**src/rtl/if_stage_prefetch_if.sv**
```systemverilog
// Consumer/redirect/imem-write bundle for the instruction fetch prefetch stage.
// The master drives the requests; the prefetch stage is the slave.
interface if_stage_prefetch_if;
    logic        freeze;
    logic        Branch_taken;
    logic [31:0] BranchAddr;
    logic        imem_we;
    logic [31:0] imem_waddr;
    logic [31:0] imem_wdata;
    logic        valid;
    logic [31:0] PC;
    logic [31:0] Instruction;
    logic [31:0] fetch_count;

    modport master (
        output freeze, Branch_taken, BranchAddr, imem_we, imem_waddr, imem_wdata,
        input  valid, PC, Instruction, fetch_count
    );

    modport slave (
        input  freeze, Branch_taken, BranchAddr, imem_we, imem_waddr, imem_wdata,
        output valid, PC, Instruction, fetch_count
    );
endinterface

```
**src/rtl/if_stage_prefetch.sv**
```systemverilog
// Instruction fetch stage: local instruction memory feeding a small prefetch FIFO.
// A taken branch flushes the FIFO and redirects the fetch pointer.
module if_stage_prefetch #(
    parameter int          IMEM_WORDS = 64,
    parameter int          FIFO_DEPTH = 4,
    parameter logic [31:0] RESET_PC   = 32'h0
) (
    input logic               clk,
    input logic               rst_n,
    if_stage_prefetch_if.slave bus
);
    localparam int AW = $clog2(IMEM_WORDS);
    localparam int PW = $clog2(FIFO_DEPTH);
    localparam logic [PW:0] PTR_ONE = 1;

    logic [31:0] mem      [IMEM_WORDS];
    logic [31:0] bufPc    [FIFO_DEPTH];
    logic [31:0] bufInstr [FIFO_DEPTH];

    logic [31:0] fpc;
    logic [31:0] fetchCount;
    logic [PW:0] rdPtr;
    logic [PW:0] wrPtr;
    logic [31:0] fetchWord;
    logic        empty;
    logic        full;
    logic        push;
    logic        pop;
    logic        unusedBits;

    assign unusedBits = ^{bus.imem_waddr[31:AW+2], bus.imem_waddr[1:0], bus.BranchAddr[1:0]};

    // Read-before-write: a same-cycle fetch of the written word sees the old data.
    assign fetchWord = mem[fpc[AW+1:2]];

    assign empty = (rdPtr == wrPtr);
    assign full  = (rdPtr[PW] != wrPtr[PW]) && (rdPtr[PW-1:0] == wrPtr[PW-1:0]);
    assign pop   = !empty && !bus.freeze && !bus.Branch_taken;
    assign push  = (!full || pop) && !bus.Branch_taken;

    always_ff @(posedge clk) begin
        if (bus.imem_we) begin
            mem[bus.imem_waddr[AW+1:2]] <= bus.imem_wdata;
        end
    end

    // Entry storage needs no reset; outputs are gated by occupancy.
    always_ff @(posedge clk) begin
        if (push) begin
            bufPc[wrPtr[PW-1:0]]    <= fpc + 32'd4;
            bufInstr[wrPtr[PW-1:0]] <= fetchWord;
        end
    end

    always_ff @(posedge clk or negedge rst_n) begin
        if (!rst_n) begin
            fpc        <= RESET_PC;
            rdPtr      <= '0;
            wrPtr      <= '0;
            fetchCount <= '0;
        end else if (bus.Branch_taken) begin
            fpc   <= {bus.BranchAddr[31:2], 2'b00};
            rdPtr <= '0;
            wrPtr <= '0;
        end else begin
            if (push) begin
                wrPtr <= wrPtr + PTR_ONE;
                fpc   <= fpc + 32'd4;
            end
            if (pop) begin
                rdPtr      <= rdPtr + PTR_ONE;
                fetchCount <= fetchCount + 32'd1;
            end
        end
    end

    always_comb begin
        bus.valid       = !empty;
        bus.PC          = 32'h0;
        bus.Instruction = 32'h0;
        bus.fetch_count = fetchCount;
        if (!empty) begin
            bus.PC          = bufPc[rdPtr[PW-1:0]];
            bus.Instruction = bufInstr[rdPtr[PW-1:0]];
        end
    end
endmodule

```
**src/flat_wrapper.sv**
```systemverilog
// flat-port wrapper written by rule: the top's interface ports become plain ports
module if_stage_prefetch_flat 
#(
    parameter int          IMEM_WORDS = 64,
    parameter int          FIFO_DEPTH = 4,
    parameter logic [31:0] RESET_PC   = 32'h0
)
  (clk, rst_n, bus_freeze, bus_Branch_taken, bus_BranchAddr, bus_imem_we, bus_imem_waddr, bus_imem_wdata, bus_valid, bus_PC, bus_Instruction, bus_fetch_count);
  if_stage_prefetch_if bus_i ();
  input logic clk;
  input logic rst_n;
  input wire logic [$bits(bus_i.freeze)-1:0] bus_freeze;
  input wire logic [$bits(bus_i.Branch_taken)-1:0] bus_Branch_taken;
  input wire logic [$bits(bus_i.BranchAddr)-1:0] bus_BranchAddr;
  input wire logic [$bits(bus_i.imem_we)-1:0] bus_imem_we;
  input wire logic [$bits(bus_i.imem_waddr)-1:0] bus_imem_waddr;
  input wire logic [$bits(bus_i.imem_wdata)-1:0] bus_imem_wdata;
  output wire logic [$bits(bus_i.valid)-1:0] bus_valid;
  output wire logic [$bits(bus_i.PC)-1:0] bus_PC;
  output wire logic [$bits(bus_i.Instruction)-1:0] bus_Instruction;
  output wire logic [$bits(bus_i.fetch_count)-1:0] bus_fetch_count;
  assign bus_i.freeze = bus_freeze;
  assign bus_i.Branch_taken = bus_Branch_taken;
  assign bus_i.BranchAddr = bus_BranchAddr;
  assign bus_i.imem_we = bus_imem_we;
  assign bus_i.imem_waddr = bus_imem_waddr;
  assign bus_i.imem_wdata = bus_imem_wdata;
  assign bus_valid = bus_i.valid;
  assign bus_PC = bus_i.PC;
  assign bus_Instruction = bus_i.Instruction;
  assign bus_fetch_count = bus_i.fetch_count;
  if_stage_prefetch #(.IMEM_WORDS(IMEM_WORDS), .FIFO_DEPTH(FIFO_DEPTH), .RESET_PC(RESET_PC)) u_core (.clk(clk), .rst_n(rst_n), .bus(bus_i));
endmodule
```
**config.mk**
```make
export PLATFORM = asap7
export DESIGN_NAME = if_stage_prefetch_flat
export DESIGN_NICKNAME = d
export VERILOG_FILES = /design/src/rtl/if_stage_prefetch_if.sv /design/src/rtl/if_stage_prefetch.sv /design/src/flat_wrapper.sv
export SDC_FILE = /design/constraint.sdc
export NUM_CORES = 2
export LEC_CHECK = 0
export ABC_CLOCK_PERIOD_IN_PS = 500
export CELL_PAD_IN_SITES_DETAIL_PLACEMENT = 1
export CELL_PAD_IN_SITES_GLOBAL_PLACEMENT = 1
export CORE_MARGIN = 3
export CORE_UTILIZATION = 45
export CORNER = TC
export DETAILED_ROUTE_END_ITERATION = 12
export DONT_BUFFER_PORTS = 1
export PLACE_DENSITY = 0.79
export SLEW_MARGIN = 15
export SYNTH_ARGS = -nofsm -noshare
export SYNTH_HDL_FRONTEND = slang
export SYNTH_SLANG_ARGS = --single-unit
```
**constraint.sdc**
```tcl
# times in ps, capacitances in fF
create_clock -name clk -period 500 [get_ports clk]
set_input_delay 25 -clock clk [delete_from_list [all_inputs] [get_ports clk]]
set_output_delay 25 -clock clk [all_outputs]
set_load 0.5 [all_outputs]
```
==> results.yml <==
yosys:
  synth_xor_area_share_pct: 0.610
  synth_comb_area_leader: "compound AO/OA/AOI/OAI gates"
  ys_top_cells_by_area: "DFFHQNx1, AO21x1, NOR2x1"
  synth_most_common_cell: "AO21x1"
  synth-adder-area-share_pct: 0
  async_flop_share_pct: 2.88
  yosys_register_bits: 2364
  ys.flop_type: "DFFHQNx1"
  synthCells: 12000
  synth_compound_area_share_pct: 25.4
  synth_area_um2: 1550
  yosysTopAreaCell: "DFFHQNx1"
  yosys.area_share.simple_pct: 22.4
  synth-seq-area-share_pct: 44.8
  synth_top_area_share_pct: 43.2
  ys_types: 36
  netlist_top_cells_count: "AO21x1, DFFHQNx1, NOR2x1, BUFx2, AND2x2"
  ys_warn_count: 1
  syn_area_per_cell_um2: 0.129
cts:
  clk_latency_ps: 135
  htreeDepth: 3
  clk_pin_slew_worst_paths_ps: 18
  clockBufferDepth: 4
  clockRootBuffer: "BUFx16f"
  numCtsBuffers: 125
  cts_tree: "built"
  cts.sinks: 2364
route:
  route.m4.wl_um: 5330
  ant_nets: 0
  drt_pass1_iterations: 5
  remaining_drc_errors: 0
  dr_wl_m3_um: 21200
  routedWlPerCell_um: 3.42
  via_per_inst: 8.68
  routed_wl_um: 43200
  vias: 110000
  drt_iter0_drc: 2714
  wl_m2_um: 15700
  topRoutingLayerUsed: "M7"
finish:
  drive_gt1_share_pct: 24.1
  fin_nets: 12000
  areaGrowthSynthToFinish_pct: 5.99
  finalInstanceArea_um2: 1640
  fillerInstances: 20900
  seq_area_um2: 695
  utilization_pct: 48.1
  diodes: 0
  multiInputGateArea_um2: 752
timing:
  period_share_pct: 102
  fin_ws_ps: -7.93
  fin_setup_tns_ps: -84.3
  holdWs_ps: 13.5
  finalSetupViolCount: 26
  skew_ps: 17.2
  fmax_ghz: 1.97
  tightest_slew_ps: 285
  relSlewSlack_pct: 11.1
  hold_viol: 0
  period_needed_ps: 508
  slew_violations: 0
hold_path:
  hp-class: "primary input to register"
setup_path:
  startpoint_type: "register"
  crit_type: "register to register"
  crit_path_end_kind: "register"
  worst_ep_required_time_ps: 609
  critPathMaxFanout: 103
  cp.arrival_ps: 617
global_routing:
  grt_pass1_vias: 101000
  grt.total_usage_pct: 11.8
  grt_max_degree: 146
  overflow: 0
  grt_pass1_wl_um: 62000
floorplan:
  core_area_um2: 3420
  die-width_um: 64.7
  die_h_um: 64.7
  die-area_um2: 4190
  start_util_pct: 45.4
  pin_count: 198
  num_rows: 216
power:
  fin_total_pwr_mw: 18.3
  leakagePower_nw: 1390
  power.density_cell_area_nw_per_um2: 11100
  vdd_ir_drop_max_uv: 5640
run:
  cap_violations: 0
outcome:
  failed_checks: "setup timing"
  status: "complete, but fails checks"
placed_design:
  port_buffers: 0
  place.gp.congestion: 0.582
  placed_cell_area_um2: 1530
  dp_hpwl_um: 25900
==> path summary, 6_finish.rpt <==
kind,startpoint,end,slack [ps],cells after the start
max,u_core.fpc[2],u_core.bufInstr[1][29],-8,11
min in group asynchronous,rst_n,u_core.bus.fetch_count[24],17,8
min reg2reg,u_core.bufPc[2][11],u_core.bufPc[2][11],66,2
min,bus_imem_wdata[23],u_core.mem[44][23],14,6
max in group asynchronous,rst_n,u_core.rdPtr[2],415,8
max reg2reg,u_core.fpc[2],u_core.bufInstr[1][29],-8,11
==> stage by stage <==
| step | setup WS, ps | instances |
|---|---|---|
| 3_5_place_dp | -1.11 | 11900 |
| 4_1_cts | 0.197 | 12600 |
| 5_1_grt | -18.8 | 12600 |
| 2_1_floorplan | 68.8 | 12100 |
| 3_3_place_gp | -0.679 | 11900 |
| 6_report | -7.93 | 12600 |
==> power by group <==
part           switching [mW]  internal [mW]  total, mW  leakage (nW)
Clock                    2.02           2.91       4.93           107
Combinational            2.11           2.72       4.83           752
Sequential              0.901           7.66       8.56           531
==> cell type report <==
type                            count  area share (%)
Tap cell                          650            1.15
Multi-Input combinational cell   8040            45.7
Inverter                          419            1.14
Sequential cell                  2364            42.3
Clock buffer                      196            3.96
Clock inverter                     30           0.224
Timing Repair Buffer              845            5.32
Tie cell                           70           0.186
==> registers in the layout, summed over array words and instances, names as in the netlist <==
name	count
u_core.bufPc	120
u_core.mem	2048
u_core.fpc	30
u_core.bus.fetch_count	32
u_core.bufInstr	128
u_core.wrPtr	3
u_core.rdPtr	3
==> metal layers <==
metal | vias up | global-route usage [%]
M7 | - | 0.0498
M6 | 10 | 0.0204
M5 | 30 | 1.68
M4 | 490 | 2.90
M3 | 6915 | 24.8
M2 | 62300 | 27.4
M1 | 39800 | -
==> cell families after synthesis <==
kind of cell              after synthesis
AOI/OAI and AO/OA                    4029
and+or+nand+nor                      3952
DFF                                  2364
buffers and inverters                1597
xor gates and xnor gates               59
other                                   2
==> placed cells by master, fill, tap and decap left out, types with 77 or more instances in the layout <==
cell type / synthesis / layout
DFFHQNx1: 2296 / 2296
BUFx3: 4 / 168
OR3x1: 147 / 145
INVx1: 419 / 414
NAND2x1: 468 / 468
OR4x1: 116 / 113
AO21x1: 2870 / 2870
NOR2x1: 2150 / 2150
AO22x1: 208 / 208
BUFx2: 1173 / 464
BUFx6f: 0 / 127
OA211x2: 553 / 553
OA21x2: 130 / 130
AO221x1: 77 / 77
BUFx24: 0 / 127
OR2x2: 165 / 165
AND2x2: 826 / 821
==> timing repair <==
action                      CTS  global route
cloned                        0             9
setup buffers                 1            13
hold buffers                501             5
setup endpoints to repair    31           110
hold endpoints to repair   2254            78
pin swaps                     1             7
==> worst max-delay path: stages (launching register included) <==
cell,delay [ps]
DFFASRHQNx1,60
BUFx6f,29
CKINVDCx8,26
BUFx24,41
BUFx12f,45
BUFx3,25
AO21x1,23
AO22x1,26
AO221x1,31
OA211x2,34
OR4x1,61
AOI21x1,19
Note: power is estimated with default switching activity, not from simulation.
